File: src/rtl/mc_ctrl_if.sv
// Instruction/data memory request-ready handshake between the main controller and memories.
interface mc_ctrl_if;
    logic imem_req;
    logic imem_ready;
    logic dmem_req;
    logic dmem_ready;

    modport master (output imem_req, output dmem_req, input imem_ready, input dmem_ready);
    modport slave  (input imem_req, input dmem_req, output imem_ready, output dmem_ready);
endinterface

File: src/rtl/mc_ctrl.sv
// Multi-cycle MIPS main controller: FETCH/DECODE/EXEC/MEM/WB sequencing plus a fixed-latency multiply wait.
// state | meaning: 0 FETCH ifetch | 1 DECODE jumps | 2 EXEC alu/branch | 3 MEM dmem access | 4 WB rf write | 5 MDWAIT multiply
module mc_ctrl #(
    parameter int MD_CYCLES = 5,
    parameter int EN_MD     = 1,
    parameter int CNT_W     = 32
) (
    input  logic             clk,
    input  logic             reset_n,
    mc_ctrl_if.master        mem,
    input  logic [5:0]       opcode,
    input  logic [5:0]       funct,
    input  logic             zero,
    output logic             PCWr,
    output logic             IRWr,
    output logic             DRWr,
    output logic             DMWr,
    output logic             RFWr,
    output logic [1:0]       ALUOp,
    output logic [1:0]       EXTOp,
    output logic [1:0]       NPCOp,
    output logic [1:0]       WRSel,
    output logic [1:0]       WDSel,
    output logic             HLSel,
    output logic             BSel,
    output logic             md_start,
    output logic             md_busy,
    output logic             illegal,
    output logic             instr_done,
    output logic [CNT_W-1:0] retired,
    output logic [2:0]       state
);

    localparam logic [2:0] S_FETCH  = 3'd0;
    localparam logic [2:0] S_DECODE = 3'd1;
    localparam logic [2:0] S_EXEC   = 3'd2;
    localparam logic [2:0] S_MEM    = 3'd3;
    localparam logic [2:0] S_WB     = 3'd4;
    localparam logic [2:0] S_MDWAIT = 3'd5;

    localparam logic md_en = (EN_MD != 0);

    logic [2:0] cur, nxt;
    logic [7:0] md_cnt;

    logic is_r, d_addu, d_subu, d_jr, d_mult, d_mfhi, d_mflo;
    logic d_ori, d_lw, d_sw, d_beq, d_bne, d_lui, d_j, d_jal, legal;
    logic [1:0] alu_sel, ext_sel;
    logic       b_sel;

    assign is_r   = (opcode == 6'b000000);
    assign d_addu = is_r && (funct == 6'b100001);
    assign d_subu = is_r && (funct == 6'b100011);
    assign d_jr   = is_r && (funct == 6'b001000);
    assign d_mult = md_en && is_r && ((funct == 6'b011000) || (funct == 6'b011001));
    assign d_mfhi = md_en && is_r && (funct == 6'b010000);
    assign d_mflo = md_en && is_r && (funct == 6'b010010);
    assign d_ori  = (opcode == 6'b001101);
    assign d_lw   = (opcode == 6'b100011);
    assign d_sw   = (opcode == 6'b101011);
    assign d_beq  = (opcode == 6'b000100);
    assign d_bne  = (opcode == 6'b000101);
    assign d_lui  = (opcode == 6'b001111);
    assign d_j    = (opcode == 6'b000010);
    assign d_jal  = (opcode == 6'b000011);
    assign legal  = d_addu || d_subu || d_jr || d_mult || d_mfhi || d_mflo || d_ori ||
                    d_lw || d_sw || d_beq || d_bne || d_lui || d_j || d_jal;

    // ALU/extender controls stay valid from EXEC through MEM and WB so the datapath result holds
    assign alu_sel = (d_subu || d_beq || d_bne) ? 2'b01 : (d_ori ? 2'b10 : 2'b00);
    assign ext_sel = (d_lw || d_sw || d_beq || d_bne) ? 2'b01 : (d_lui ? 2'b10 : 2'b00);
    assign b_sel   = d_ori || d_lw || d_sw || d_lui;

    always_comb begin
        nxt          = cur;
        mem.imem_req = 1'b0;
        mem.dmem_req = 1'b0;
        PCWr         = 1'b0;
        IRWr         = 1'b0;
        DRWr         = 1'b0;
        DMWr         = 1'b0;
        RFWr         = 1'b0;
        ALUOp        = 2'b00;
        EXTOp        = 2'b00;
        NPCOp        = 2'b00;
        WRSel        = 2'b00;
        WDSel        = 2'b00;
        HLSel        = 1'b0;
        BSel         = 1'b0;
        md_start     = 1'b0;
        md_busy      = 1'b0;
        illegal      = 1'b0;
        instr_done   = 1'b0;
        // Outputs are forced low while reset is held so pending requests drop at once
        if (reset_n) begin
            case (cur)
                S_FETCH: begin
                    mem.imem_req = 1'b1;
                    if (mem.imem_ready) begin
                        IRWr = 1'b1;
                        PCWr = 1'b1;
                        nxt  = S_DECODE;
                    end
                end
                S_DECODE: begin
                    if (!legal) begin
                        illegal = 1'b1;
                        nxt     = S_FETCH;
                    end else if (d_j || d_jal) begin
                        PCWr       = 1'b1;
                        NPCOp      = 2'b10;
                        instr_done = 1'b1;
                        nxt        = S_FETCH;
                        if (d_jal) begin
                            RFWr  = 1'b1;
                            WRSel = 2'b10;
                            WDSel = 2'b10;
                        end
                    end else if (d_jr) begin
                        PCWr       = 1'b1;
                        NPCOp      = 2'b11;
                        instr_done = 1'b1;
                        nxt        = S_FETCH;
                    end else begin
                        nxt = S_EXEC;
                    end
                end
                S_EXEC: begin
                    ALUOp = alu_sel;
                    EXTOp = ext_sel;
                    BSel  = b_sel;
                    if (d_beq || d_bne) begin
                        PCWr       = d_beq ? zero : ~zero;
                        NPCOp      = 2'b01;
                        instr_done = 1'b1;
                        nxt        = S_FETCH;
                    end else if (d_lw || d_sw) begin
                        nxt = S_MEM;
                    end else if (d_mult) begin
                        md_start = 1'b1;
                        nxt      = S_MDWAIT;
                    end else begin
                        nxt = S_WB;
                    end
                end
                S_MEM: begin
                    ALUOp        = alu_sel;
                    EXTOp        = ext_sel;
                    BSel         = b_sel;
                    mem.dmem_req = 1'b1;
                    DMWr         = d_sw;
                    if (mem.dmem_ready) begin
                        if (d_sw) begin
                            instr_done = 1'b1;
                            nxt        = S_FETCH;
                        end else begin
                            DRWr = 1'b1;
                            nxt  = S_WB;
                        end
                    end
                end
                S_WB: begin
                    ALUOp      = alu_sel;
                    EXTOp      = ext_sel;
                    BSel       = b_sel;
                    RFWr       = 1'b1;
                    WRSel      = is_r ? 2'b01 : 2'b00;
                    WDSel      = d_lw ? 2'b01 : ((d_mfhi || d_mflo) ? 2'b11 : 2'b00);
                    HLSel      = d_mfhi;
                    instr_done = 1'b1;
                    nxt        = S_FETCH;
                end
                S_MDWAIT: begin
                    md_busy = 1'b1;
                    if (md_cnt == 8'd0) begin
                        instr_done = 1'b1;
                        nxt        = S_FETCH;
                    end
                end
                default: nxt = S_FETCH;
            endcase
        end
    end

    always_ff @(posedge clk or negedge reset_n) begin
        if (!reset_n) begin
            cur     <= S_FETCH;
            md_cnt  <= 8'd0;
            retired <= '0;
        end else begin
            cur <= nxt;
            if (cur == S_EXEC && md_start)
                md_cnt <= 8'(MD_CYCLES - 1);
            else if (cur == S_MDWAIT && md_cnt != 8'd0)
                md_cnt <= md_cnt - 8'd1;
            if (instr_done)
                retired <= retired + CNT_W'(1);
        end
    end

    assign state = cur;

endmodule

File: src/flat_wrapper.sv
// flat-port wrapper written by rule: the top's interface ports become plain ports
module mc_ctrl_flat 
#(
    parameter int MD_CYCLES = 5,
    parameter int EN_MD     = 1,
    parameter int CNT_W     = 32
)
  (clk, reset_n, opcode, funct, zero, PCWr, IRWr, DRWr, DMWr, RFWr, ALUOp, EXTOp, NPCOp, WRSel, WDSel, HLSel, BSel, md_start, md_busy, illegal, instr_done, retired, state, mem_imem_req, mem_dmem_req, mem_imem_ready, mem_dmem_ready);
  mc_ctrl_if mem_i ();
  input  logic clk;
  input  logic reset_n;
  input  logic [5:0] opcode;
  input  logic [5:0] funct;
  input  logic zero;
  output logic PCWr;
  output logic IRWr;
  output logic DRWr;
  output logic DMWr;
  output logic RFWr;
  output logic [1:0] ALUOp;
  output logic [1:0] EXTOp;
  output logic [1:0] NPCOp;
  output logic [1:0] WRSel;
  output logic [1:0] WDSel;
  output logic HLSel;
  output logic BSel;
  output logic md_start;
  output logic md_busy;
  output logic illegal;
  output logic instr_done;
  output logic [CNT_W-1:0] retired;
  output logic [2:0] state;
  output wire logic [$bits(mem_i.imem_req)-1:0] mem_imem_req;
  output wire logic [$bits(mem_i.dmem_req)-1:0] mem_dmem_req;
  input wire logic [$bits(mem_i.imem_ready)-1:0] mem_imem_ready;
  input wire logic [$bits(mem_i.dmem_ready)-1:0] mem_dmem_ready;
  assign mem_imem_req = mem_i.imem_req;
  assign mem_dmem_req = mem_i.dmem_req;
  assign mem_i.imem_ready = mem_imem_ready;
  assign mem_i.dmem_ready = mem_dmem_ready;
  mc_ctrl #(.MD_CYCLES(MD_CYCLES), .EN_MD(EN_MD), .CNT_W(CNT_W)) u_core (.clk(clk), .reset_n(reset_n), .mem(mem_i), .opcode(opcode), .funct(funct), .zero(zero), .PCWr(PCWr), .IRWr(IRWr), .DRWr(DRWr), .DMWr(DMWr), .RFWr(RFWr), .ALUOp(ALUOp), .EXTOp(EXTOp), .NPCOp(NPCOp), .WRSel(WRSel), .WDSel(WDSel), .HLSel(HLSel), .BSel(BSel), .md_start(md_start), .md_busy(md_busy), .illegal(illegal), .instr_done(instr_done), .retired(retired), .state(state));
endmodule
File: config.mk
export PLATFORM = asap7
export DESIGN_NAME = mc_ctrl_flat
export DESIGN_NICKNAME = d
export VERILOG_FILES = /design/src/rtl/mc_ctrl_if.sv /design/src/rtl/mc_ctrl.sv /design/src/flat_wrapper.sv
export SDC_FILE = /design/constraint.sdc
export NUM_CORES = 1
export LEC_CHECK = 0
export BUFFER_PORTS_ARGS = -buffer_cell BUFx3_ASAP7_75t_R
export CAP_MARGIN = 20
export CORE_ASPECT_RATIO = 1.1
export CORE_MARGIN = 0.75
export CORE_UTILIZATION = 55
export CORNER = BC
export DETAILED_ROUTE_END_ITERATION = 10
export HOLD_SLACK_MARGIN = 6.0
export PLACE_DENSITY = 0.82
export RECOVER_POWER = 25
export SETUP_SLACK_MARGIN = 10.0
export SKIP_CTS_REPAIR_TIMING = 1
export SLEW_MARGIN = 30
export SYNTH_ARGS = -nofsm -noshare
export SYNTH_HDL_FRONTEND = slang
export SYNTH_SLANG_ARGS = --single-unit
File: constraint.sdc
# times in ps, capacitances in fF
create_clock -name clk -period 300 [get_ports clk]
set_input_delay 30 -clock clk [delete_from_list [all_inputs] [get_ports clk]]
set_output_delay 30 -clock clk [all_outputs]
set_load 2 [all_outputs]
Word-level counts from Yosys, hierarchy flattened
Cells that the tools add are included.
{ "classes": {"add_sub_neg": 2, "eq_ne": 23, "muxes": 82, "bitwise": 1, "reduce_logical": 40} }
{ "ops": {"columns": ["op", "n"], "rows": [
  ["1-bit two-way mux", 45],
  ["2-bit two-way mux", 20],
  ["32-bit by 1-bit adder with 32-bit output, second input constant", 1],
  ["1-bit logical OR", 25],
  ["6-bit by 5-bit equality test with 1-bit output, second input constant", 4],
  ["6-bit equality test, second input constant", 4],
  ["3-bit two-way mux", 8],
  ["6-bit by 4-bit equality test with 1-bit output, second input constant", 3],
  ["8-bit two-way mux", 2],
  ["3-bit one-hot mux with 5 select lines", 1],
  ["6-bit by 2-bit equality test with 1-bit output, second input constant", 2],
  ["6-bit by 3-bit equality test with 1-bit output, second input constant", 2],
  ["2-bit one-hot mux with 2 select lines", 3],
  ["1-bit logical AND", 8],
  ["8-bit zero test", 1],
  ["8-bit nonzero test", 1],
  ["8-bit by 1-bit subtractor with 8-bit output, second input constant", 1],
  ["3-bit by 2-bit equality test with 1-bit output, second input constant", 2],
  ["3-bit equality test, second input constant", 2],
  ["6-bit zero test", 1],
  ["1-bit one-hot mux with 5 select lines", 1],
  ["2-bit != test, second input constant", 2],
  ["4-bit AND reduction", 1],
  ["3-bit by 1-bit equality test with 1-bit output, second input constant", 1],
  ["other kinds (7)", 7]
]} }
{ "word_totals": {"regBits": 43, "word_cells": 151} }

Longest topological paths before layout
Gate-level depths: netlist (run 1).
{ "depth": {"word_depth": 18, "mapped_depth": 7, "depth_no_buf": 6} }

Worst setup path before layout (run 1)
OpenSTA, ideal clock, no wires.
{ "synth_timing": {"kind": "register -> register", "startpoint": "register u_core.cur[2] (netlist: u_core.state[2])", "endpoint": "register u_core.retired[24]", "setup_time_ps": 15.4, "arrival_time_ps": 230.7, "setup_slack_ps": 53.9, "path_stages_with_launch": 8, "n_path_buf": 1, "path_cell_list": "DFFASRHQNx1 -> INVx1 -> AND4x1 -> AO32x1 -> AOI221x1 -> BUFx6f -> OR5x1 -> XNOR2x1"} }
{ "synth_via": {"elab_chain_len": 3, "elab_cells_between_ends": 7, "classes_between": "eq/ne (5); mux (2)"} }
{ "synth_rtl": {"columns": ["element", "line_no", "text"], "rows": [
  ["from (decl)", "mc_ctrl.sv:43", "logic [2:0] cur, nxt;"],
  ["from (signal assigned)", "mc_ctrl.sv:191", "cur <= nxt;"],
  ["3-bit equality test, or another cell as far along", "mc_ctrl.sv:96", "case (cur)"],
  ["1-bit one-hot mux with 5 select lines *", "mc_ctrl.sv:96", null],
  ["1-bit two-way mux *", "mc_ctrl.sv:95", "if (reset_n) begin"],
  ["to (signal assigned)", "mc_ctrl.sv:197", "retired <= retired + CNT_W'(1);"],
  ["to (decl)", "mc_ctrl.sv:30", "output logic [CNT_W-1:0] retired,"]
]} }
Every way passes the cells marked *; elsewhere a longest branch is shown, timed or not.
A chain may end at the register's enable or synchronous reset.

Worst setup path in the final report (run 1)
{ "layout_timing": {"startpoint": "register u_core.cur[2] (netlist: u_core.state[2])", "endpoint": "output port instr_done"} }
{ "layout_via": {"elab_chain_len": 3, "elab_cells_between_ends": 7, "classes_between": "eq/ne (5); mux (2)"} }
{ "layout_rtl": {"columns": ["element", "line_no", "text"], "rows": [
  ["3-bit equality test, or another cell as far along", "mc_ctrl.sv:96", null],
  ["1-bit one-hot mux with 5 select lines *", "mc_ctrl.sv:96", null],
  ["1-bit two-way mux *", "mc_ctrl.sv:95", null],
  ["to (decl)", "flat_wrapper.sv:30", "output logic instr_done;"]
]} }
Marks and branches as above.

==> Implementation_results.wiki, run 1 <==
{| class="wikitable"
! Metric !! Value
|-
| Setup slack of the worst register-to-register path || 38 ps
|-
| RSZ-0062 raised after global routing || no
|-
| Die outline width || 9.62 um
|-
| Post-synthesis to final-layout area growth || 27.0%
|-
| Cells taking the most area after synthesis || DFFASRHQNx1_ASAP7_75t_R, XNOR2x2_ASAP7_75t_R, XNOR2x1_ASAP7_75t_R
|-
| Final total power || 695 uW
|-
| Ratio of total power to cell area || 13,700 nW/um2
|-
| Min Clock Period, post-route || 279 ps
|-
| Worst setup skew after layout || 5.33 ps
|-
| Antenna fix cells || 0
|-
| Inserted Clock Buffers || 5
|-
| Total via count in the routed design || 3,118
|-
| Count of cell types in the netlist || 28
|-
| Worst-Skew Late Latency || 42 ps
|-
| CP Max Fanout || 7
|-
| Max-Slew Margin vs Limit || 66.8%
|-
| Layout Nets || 429
|-
| Number of nets with antenna violations after detailed routing || 0
|-
| Via density per instance || 6.54
|-
| Starting DRT DRC Count || 36
|-
| Post-synthesis instance area || 39.9 um2
|-
| Post-route setup slack || 20.8 ps
|-
| M3 capacity usage during global routing || 20.5%
|-
| Yosys warns || 1
|-
| Slew of the pin with the lowest slew margin || 106 ps
|-
| Total Routing Usage GR || 9.79%
|-
| Filler cell count || 393
|-
| Setup violation total in the final timing report || 0
|-
| Largest net degree at the start of global routing || 39
|-
| Routed length per placed instance || 1.64 um
|-
| Cell type with the largest total area after synthesis || DFFASRHQNx1_ASAP7_75t_R
|-
| Largest voltage drop on the vdd net || 4.65 mV
|-
| Final HPWL DP || 612 um
|-
| Worst Reg2Reg Path Length in Cells || 7
|-
| Hold/Removal Path Class || input pin to asynchronous set/reset pin
|-
| M4 GRT Util || 2.69%
|-
| Initial Utilization || 57.0%
|-
| Total routed wirelength || 783 um
|-
| Placer Congestion || 0.576
|-
| GR peak layer || M2
|-
| R2R Path Start || u_core.state[2]
|-
| Worst setup EP type || output pin
|-
| TritonCTS sink count || 43
|-
| Result of the run || complete, no violations
|-
| Post-route clock period utilization || 93.1%
|-
| Post-synthesis cell count || 290
|-
| Startpoint-to-endpoint class of the critical path || flop to output pin
|-
| Die Y || 10.4 um
|-
| Clock transition at the register clock pins on the worst setup and hold paths after CTS || 33 ps
|-
| Kind of start point of the critical path || flop
|-
| Number of global-route vias before repair || 2,936
|-
| Synthesized flop and latch total || 43
|-
| Post-place setup slack || 46.8 ps
|-
| Top-level port count || 75
|-
| Average cell area after synthesis || 0.138 um2
|-
| Capture instance of the worst register-to-register path || u_core.retired[3]
|-
| Final total negative setup slack || 0 ps
|-
| Max-cap check violation count || 0
|-
| Final max-slew violation count || 0
|-
| Placeable core region || 70.0 um2
|-
| Fmax achieved || 3580 MHz
|-
| Static Leakage || 0.0292 uW
|-
| Gr ovfl total || 0
|-
| Standard-cell row count || 32
|-
| Sequential-to-total area share from yosys stat || 40.9%
|-
| Buffers on Ports || 74
|-
| Clk root buf || BUFx2_ASAP7_75t_R
|-
| Number of detailed-routing iterations run before antenna repair || 3
|-
| Data required time of the critical path || 270 ps
|-
| # DRC || 0
|-
| Die Outline Area || 100 um2
|-
| Number of H-tree levels || 2
|-
| Share of the synthesized area in the top cell type || 40.9%
|-
| Layout cell share with drive strength beyond 1 || 34.4%
|-
| Wire length of the first global-routing pass || 1290 um
|-
| CP arrival || 249 ps
|-
| CTS Buffer Depth || 2
|-
| Hold Vio Cnt, Final || 0
|-
| Clock tree from TritonCTS || built
|-
| M2 track demand over resource in global routing || 22.2%
|}
[metal layers]
metal | up-vias | wire length [um]
M7 | - | 0
M2 | 1670 | 275
M1 | 1183 | -
M6 | 0 | 0
M4 | 40 | 81
M3 | 225 | 403
M5 | 0 | 22
[power by group]
part,total [uW],internal [uW],switching (uW)
clock,126,50.4,75.9
combinational,312,154,158
sequential,257,212,44.5
total,695,416,279
[cell type report]
type | instances | area (um2) | area share [%]
inverters | 50 | 2.19 | 4.32
multi-input cells | 189 | 20.7 | 40.9
tie cells | 43 | 1.88 | 3.71
clock inverters | 2 | 0.175 | 0.346
well taps | 64 | 1.87 | 3.69
clock buffers | 6 | 0.598 | 1.18
repair buffers | 80 | 6.94 | 13.7
flip-flops and latches | 43 | 16.3 | 32.2
[registers in the layout (all words and copies together), names as in the netlist]
name	cells
u_core.md_cnt	8
u_core.state	3
u_core.retired	32
[placed cells by master, fill, tap and decap left out, types with 2 or more instances in the layout]
master	n
AND2x2_ASAP7_75t_R	16
AND3x1_ASAP7_75t_R	19
AND4x1_ASAP7_75t_R	10
AND5x1_ASAP7_75t_R	4
AO21x1_ASAP7_75t_R	11
AO221x1_ASAP7_75t_R	2
AO32x1_ASAP7_75t_R	2
AOI21x1_ASAP7_75t_R	2
BUFx2_ASAP7_75t_R	9
BUFx3_ASAP7_75t_R	76
DFFASRHQNx1_ASAP7_75t_R	43
INVx1_ASAP7_75t_R	50
NAND2x1_ASAP7_75t_R	4
NOR2x1_ASAP7_75t_R	14
OA211x2_ASAP7_75t_R	3
OA21x2_ASAP7_75t_R	9
OAI21x1_ASAP7_75t_R	3
OR2x2_ASAP7_75t_R	6
OR3x1_ASAP7_75t_R	19
OR4x1_ASAP7_75t_R	19
OR5x1_ASAP7_75t_R	11
TIEHIx1_ASAP7_75t_R	43
XNOR2x1_ASAP7_75t_R	13
XNOR2x2_ASAP7_75t_R	18
[Yosys cell counts (all sizes together)]
cell	n
AO221	2
INV	50
AND2	16
XNOR2	31
OAI21	3
AND4	10
XOR2	1
DFFASRHQN	43
AO21	11
AO32	2
NOR2	14
BUF	7
TIEHI	1
NAND2	4
OR5	11
AND5	4
OR4	20
AND3	19
AOI211	1
OR3	19
OA211	3
AOI21	2
OR2	6
OA21	9
AOI221	1
[worst max-delay path by stage]
stage	startpoint	to	slack, ps	cells past startpoint
after global routing	u_core.state[2]	instr_done	11	6
after detailed placement	u_core.state[2]	u_core.retired[13]	47	7
after floorplan	u_core.state[2]	u_core.retired[24]	54	7
after CTS	u_core.state[2]	instr_done	22	6
after global placement	u_core.state[2]	u_core.retired[13]	52	7
final	u_core.state[2]	instr_done	21	6
[logic make-up (layout without fill, tap and decap cells)]
| logic type | Yosys count | after routing | share of synthesized area [%] |
|---|---|---|---|
| compound gates | 34 | 34 | 9.32 |
| xor+xnor | 32 | 32 | 13.3 |
| buf+inv | 57 | 138 | 7.13 |
| flops | 43 | 43 | 40.9 |
| other cells | 1 | 43 | 0.110 |
| simple gates | 123 | 123 | 29.2 |
[through the flow]
step	utilization (%)	hold slack (ps)	instance area [um2]	cells
2_1_floorplan	-	13.1	41.7	332
3_3_place_gp	71.2	34.5	49.8	467
3_5_place_dp	71.2	35.0	49.8	467
4_1_cts	72.3	-13.3	50.6	475
5_1_grt	72.4	22.1	50.6	477
6_report	72.4	21.1	50.6	477
[critical path, stage by stage (launching register included)]
cell and delay, ps:
DFFASRHQNx1_ASAP7_75t_R 60, INVx1_ASAP7_75t_R 23, AND4x1_ASAP7_75t_R 33, AO32x1_ASAP7_75t_R 26
AO221x1_ASAP7_75t_R 27, AND2x2_ASAP7_75t_R 22, BUFx3_ASAP7_75t_R 14
No activity file was read; power rests on OpenSTA's default activity.
==> run 2: changes to the inputs <==
CORE_UTILIZATION = 59   (was 55)
PLACE_DENSITY = 0.87   (was 0.82)
clock period = 340 ps   (was 300 ps; I/O delays follow)
==> run 2 against run 1 <==
- routed wire length increased by 1.7%
- clock skew decreased by 0.22 ps
- design area decreased by 0.46%
- count of clock-buffer cells in the layout unchanged
- critical path depth unchanged
- die area decreased by 5.8%
- combinational power decreased by 14%
- total power decreased by 12%
- critical endpoint unchanged
- highest routed layer unchanged
==> Implementation_results.wiki, run 2 (same netlist as run 1, synthesis figures left out) <==
{| class="wikitable"
! Metric !! Value
|-
| Static Leakage || 0.0290 uW (-0.67%)
|-
| Total Routing Usage GR || 10.6% (+0.84 points)
|-
| Starting DRT DRC Count || 51 (+42%)
|-
| Top register by number of flip-flops || u_core.retired
|-
| R2R Path Start || u_core.state[0]
|-
| # DRC || 0 (unchanged)
|-
| Ratio of total power to cell area || 12,200 nW/um2 (-11%)
|-
| Data required time of the critical path || 306 ps (+36 ps)
|-
| Final max-slew violation count || 0 (unchanged)
|-
| Layout Nets || 427 (-0.47%)
|-
| Most frequent standard cell in the layout excluding fill and tap cells || BUFx3_ASAP7_75t_R
|-
| Initial Utilization || 60.8% (+3.9 points)
|-
| CP Max Fanout || 12 (+5)
|-
| Placed cell area || 49.5 um2 (-0.59%)
|-
| Number of nets with antenna violations after detailed routing || 0 (unchanged)
|-
| Clock transition at the register clock pins on the worst setup and hold paths after CTS || 33 ps (about the same)
|-
| Post-synthesis to final-layout area growth || 26.4%
|-
| Number of global-route vias before repair || 2,995 (+2.0%)
|-
| Hold Vio Cnt, Final || 0 (unchanged)
|-
| CP arrival || 277 ps (+27 ps)
|-
| Top-level port count || 75 (unchanged)
|-
| Slew of the pin with the lowest slew margin || 111 ps (+4.74 ps)
|-
| Area used by multi-input combinational logic || 20.7 um2 (unchanged)
|-
| Commonest non-fill, non-tap cells in the layout || BUFx3_ASAP7_75t_R, INVx1_ASAP7_75t_R, DFFASRHQNx1_ASAP7_75t_R, TIEHIx1_ASAP7_75t_R
|-
| Total via count in the routed design || 3,145 (+0.87%)
|-
| CTS Buffer Depth || 2 (unchanged)
|-
| Worst setup EP type || output pin
|-
| Worst setup skew after layout || 5.12 ps (-0.216 ps)
|-
| Post-route clock period utilization || 91.4%
|-
| Final core area utilization || 76.9% (+4.6 points)
|-
| Fmax achieved || 3220 MHz
|-
| Inserted Clock Buffers || 5 (unchanged)
|-
| TritonCTS sink count || 43 (unchanged)
|-
| Clk root buf || BUFx2_ASAP7_75t_R
|-
| Startpoint-to-endpoint class of the critical path || flop to output pin
|-
| Total routed wirelength || 796 um (+1.7%)
|-
| Placeable core region || 65.5 um2 (-6.4%)
|-
| Result of the run || complete, no violations
|-
| Standard-cell row count || 31 (-3.1%)
|-
| Die Outline Area || 94.5 um2 (-5.8%)
|-
| Max-Slew Margin vs Limit || 65.3% (-1.5 points)
|-
| Die outline width || 9.34 um (-2.9%)
|-
| Worst Setup SP || u_core.state[0]
|-
| Setup slack of the worst register-to-register path || 49 ps (+11 ps)
|-
| Wire length of the first global-routing pass || 1320 um (+2.0%)
|-
| Min Clock Period, post-route || 311 ps
|-
| Final total negative setup slack || 0 ps (unchanged)
|-
| Worst-Skew Late Latency || 43 ps (about the same)
|-
| Buffers on Ports || 74 (unchanged)
|-
| Filler cell count || 349 (-11%)
|-
| Gr ovfl total || 0 (unchanged)
|-
| Number of detailed-routing iterations run before antenna repair || 4 (+1)
|-
| Layout cell share with drive strength beyond 1 || 34.1% (-0.32 points)
|-
| Final HPWL DP || 625 um (+2.1%)
|-
| Kind of start point of the critical path || flop
|-
| Clock tree from TritonCTS || built
|-
| Antenna fix cells || 0 (unchanged)
|-
| Capturing instance or port of the critical path || instr_done
|-
| Area occupied by registers || 16.3 um2 (unchanged)
|-
| Via density per instance || 6.65 (+1.7%)
|-
| Largest net degree at the start of global routing || 38 (-2.6%)
|-
| Capture instance of the worst register-to-register path || u_core.retired[20]
|-
| Max-cap check violation count || 0 (unchanged)
|-
| Worst Reg2Reg Path Length in Cells || 7 (unchanged)
|-
| Setup violation total in the final timing report || 0 (unchanged)
|-
| Die Y || 10.1 um (-3.0%)
|-
| Number of H-tree levels || 2 (unchanged)
|-
| Hold/Removal Path Class || input pin to asynchronous set/reset pin
|-
| Flip-flop count of the largest register, all copies and words added || 32 (unchanged)
|-
| Placer Congestion || 0.551 (-4.3%)
|-
| Routed length per placed instance || 1.68 um (+2.5%)
|-
| Largest voltage drop on the vdd net || 3.52 mV (-24%)
|-
| Final instance area || 50.4 um2 (-0.46%)
|-
| RSZ-0062 raised after global routing || no
|}
-- run 2: how the worst min path moves through the flow --
stage | end | slack (ps)
2_1_floorplan | u_core.md_cnt[0] | 17
3_3_place_gp | u_core.retired[13] | 38
3_5_place_dp | u_core.retired[12] | 38
4_1_cts | u_core.retired[12] | -10
5_1_grt | u_core.retired[14] | 28
6_report | u_core.retired[13] | 25
-- run 2: area by class of cell --
cell class / instances / area share, %
Sequential cell: 43 / 32.3
Clock buffer: 6 / 1.19
Tap cell: 62 / 3.59
Timing Repair Buffer: 78 / 13.4
Inverter: 50 / 4.34
Clock inverter: 2 / 0.347
Multi-Input combinational cell: 189 / 41.0
Tie cell: 43 / 3.73
-- run 2: routing by layer --
metal,track usage [%],vias to the layer above,routed length [um]
M3,23.0,240,413
M5,3.13,0,34
M1,-,1180,-
M4,3.60,42,85
M2,22.2,1683,262
M6,0,0,0
M7,0,-,0
-- run 2: power by group --
| group | internal [uW] | switching, uW |
|---|---|---|
| clock network | 44.5 | 68.8 |
| registers | 188 | 43.8 |
| logic | 133 | 135 |
-- run 2: worst max-delay path, cell delays in order (launching register included) --
cell                     delay [ps]
DFFASRHQNx1_ASAP7_75t_R          73
INVx1_ASAP7_75t_R                35
AND4x1_ASAP7_75t_R               34
AO32x1_ASAP7_75t_R               25
AO221x1_ASAP7_75t_R              28
AND2x2_ASAP7_75t_R               22
BUFx3_ASAP7_75t_R                14
-- run 2: per-stage QoR --
stage	power (uW)	hold WS, ps	worst slack, ps	cells
3_3_place_gp	499	38.1	63.0	463
4_1_cts	610	-9.72	30.8	471
2_1_floorplan	443	17.1	93.9	332
5_1_grt	632	28.3	18.0	473
3_5_place_dp	501	38.2	59.4	463
6_report	613	25.0	29.4	473
==> run 3: changes to the inputs <==
RECOVER_POWER = default   (was 25)
==> run 3 against run 2 <==
- cell count unchanged
- sequential power about the same
- core utilization about the same
- combinational power about the same
- sequential share of layout area about the same
- global-route usage unchanged
- worst hold slack got worse by 4.1 ps
- count of clock-buffer cells in the layout unchanged
- register-to-register slack about the same
- critical path depth unchanged
- setup slack unchanged
==> Implementation_results.wiki, run 3 (same netlist as run 1, synthesis figures left out) <==
{| class="wikitable"
! Metric !! Value
|-
| Fmax achieved || 3220 MHz (unchanged)
|-
| Number of detailed-routing iterations run before antenna repair || 4 (unchanged)
|-
| TritonCTS sink count || 43 (unchanged)
|-
| Most frequent standard cell in the layout excluding fill and tap cells || BUFx3_ASAP7_75t_R
|-
| Flip-flop count of the largest register, all copies and words added || 32 (unchanged)
|-
| Post-route clock period utilization || 91.4% (unchanged)
|-
| # DRC || 0 (unchanged)
|-
| Die Y || 10.1 um (unchanged)
|-
| Total routed wirelength || 795 um (-0.13%)
|-
| Placer Congestion || 0.551 (unchanged)
|-
| Non-filler instance count after layout || 473 (unchanged)
|-
| Hold Vio Cnt, Final || 0 (unchanged)
|-
| Buffers on Ports || 74 (unchanged)
|-
| Startpoint-to-endpoint class of the critical path || flop to output pin
|-
| Detailed-routed wire length on M4 || 85 um (unchanged)
|-
| Final max-slew violation count || 0 (unchanged)
|-
| Standard-cell row count || 31 (unchanged)
|-
| Number of nets with antenna violations after detailed routing || 0 (unchanged)
|-
| Result of the run || complete, no violations
|-
| Largest voltage drop on the vdd net || 3.52 mV (about the same)
|-
| Max-cap check violation count || 0 (unchanged)
|-
| CP Max Fanout || 12 (unchanged)
|-
| Post-synthesis to final-layout area growth || 26.5% (about the same)
|-
| Max-Slew Margin vs Limit || 76.0% (+11 points)
|-
| Via density per instance || 6.64 (about the same)
|-
| Min Clock Period, post-route || 311 ps (unchanged)
|-
| Die outline width || 9.34 um (unchanged)
|-
| CP arrival || 277 ps (about the same)
|-
| Worst-Skew Late Latency || 43 ps (about the same)
|-
| Final instance area || 50.4 um2 (about the same)
|-
| Commonest non-fill, non-tap cells in the layout || BUFx3_ASAP7_75t_R, INVx1_ASAP7_75t_R, DFFASRHQNx1_ASAP7_75t_R, TIEHIx1_ASAP7_75t_R
|-
| Data required time of the critical path || 306 ps (about the same)
|-
| Final core area utilization || 77.0% (about the same)
|-
| Worst Reg2Reg Path Length in Cells || 7 (unchanged)
|-
| Setup slack of the worst register-to-register path || 49 ps (about the same)
|-
| Filler cell count || 349 (unchanged)
|-
| Hold/Removal Path Class || input pin to asynchronous set/reset pin
|-
| Static Leakage || 0.0290 uW (+0.15%)
|-
| Ratio of total power to cell area || 12,200 nW/um2 (about the same)
|-
| Number of H-tree levels || 2 (unchanged)
|-
| Setup violation total in the final timing report || 0 (unchanged)
|-
| Largest net degree at the start of global routing || 38 (unchanged)
|-
| Top routing layer in use || M5
|-
| Post-route setup slack || 29.4 ps (unchanged)
|-
| Clk root buf || BUFx2_ASAP7_75t_R
|-
| Final HPWL DP || 625 um (unchanged)
|-
| Clock tree from TritonCTS || built
|-
| Starting DRT DRC Count || 51 (unchanged)
|-
| Number of global-route vias before repair || 2,995 (unchanged)
|-
| Die Outline Area || 94.5 um2 (unchanged)
|-
| M2 Routed Length || 262 um (unchanged)
|-
| Total Routing Usage GR || 10.6% (unchanged)
|-
| Worst setup EP type || output pin
|-
| Gr ovfl total || 0 (unchanged)
|-
| Initial Utilization || 60.8% (unchanged)
|-
| Wire length of the first global-routing pass || 1320 um (unchanged)
|-
| Placed cell area || 49.5 um2 (unchanged)
|-
| Worst setup skew after layout || 5.12 ps (unchanged)
|-
| Slew of the pin with the lowest slew margin || 76.8 ps (-34.2 ps)
|-
| Top register by number of flip-flops || u_core.retired
|-
| Clock transition at the register clock pins on the worst setup and hold paths after CTS || 33 ps (about the same)
|-
| Placed Cells incl. Taps || 463 (unchanged)
|-
| CTS Buffer Depth || 2 (unchanged)
|-
| Post-place setup slack || 59.4 ps (unchanged)
|-
| Final total negative setup slack || 0 ps (unchanged)
|-
| Antenna fix cells || 0 (unchanged)
|-
| Routed length per placed instance || 1.68 um (-0.13%)
|-
| Layout Nets || 427 (unchanged)
|-
| Placeable core region || 65.5 um2 (unchanged)
|-
| Kind of start point of the critical path || flop
|-
| Routed wl M3 || 413 um (unchanged)
|-
| Inserted Clock Buffers || 5 (unchanged)
|-
| Top-level port count || 75 (unchanged)
|-
| Layout cell share with drive strength beyond 1 || 34.1% (unchanged)
|-
| RSZ-0062 raised after global routing || no
|-
| Total via count in the routed design || 3,143 (-0.064%)
|}
-- run 3: final cells by class --
class / count / area (um2) / area share, %
multi-input cells: 189 / 20.7 / 41.0
flip-flops and latches: 43 / 16.3 / 32.3
repair buffers: 78 / 6.79 / 13.5
inverters: 50 / 2.19 / 4.34
tie cells: 43 / 1.88 / 3.73
well taps: 62 / 1.81 / 3.58
clock buffers: 6 / 0.598 / 1.19
clock inverters: 2 / 0.175 / 0.347
-- run 3: path summary, 6_finish.rpt --
| kind | from | to |
|---|---|---|
| setup / recovery | u_core.state[0] | instr_done |
| hold / removal | reset_n | u_core.retired[13] |
| setup reg to reg | u_core.state[0] | u_core.retired[20] |
| hold reg to reg | u_core.md_cnt[7] | u_core.md_cnt[7] |
| max in group asynchronous | reset_n | u_core.retired[21] |
| min in group clk | mem_imem_ready | u_core.state[2] |
-- run 3: routing by layer --
metal  track usage (%)  vias to the layer above
M7                   0                        -
M6                   0                        0
M5                3.13                        0
M4                3.60                       42
M3                23.0                      240
M2                22.2                     1681
M1                   -                     1180
-- run 3: stage by stage --
stage | total power [uW] | hold WS [ps]
after floorplan | 443 | 17.1
after global placement | 499 | 38.1
after detailed placement | 501 | 38.2
after CTS | 610 | -9.72
after global routing | 632 | 23.8
final | 613 | 20.9
-- run 3: worst max-delay path, stage by stage (launching register included) --
cell,delay (ps)
DFFASRHQNx1_ASAP7_75t_R,73
INVx1_ASAP7_75t_R,35
AND4x1_ASAP7_75t_R,34
AO32x1_ASAP7_75t_R,25
AO221x1_ASAP7_75t_R,28
AND2x2_ASAP7_75t_R,22
BUFx3_ASAP7_75t_R,14
-- run 3: where the power goes --
part           total [uW]  switching [uW]  internal (uW)  leakage (uW)
sequential            231            43.8            187       0.00469
clock                 113            68.8           44.5      0.000576
combinational         268             135            134        0.0238
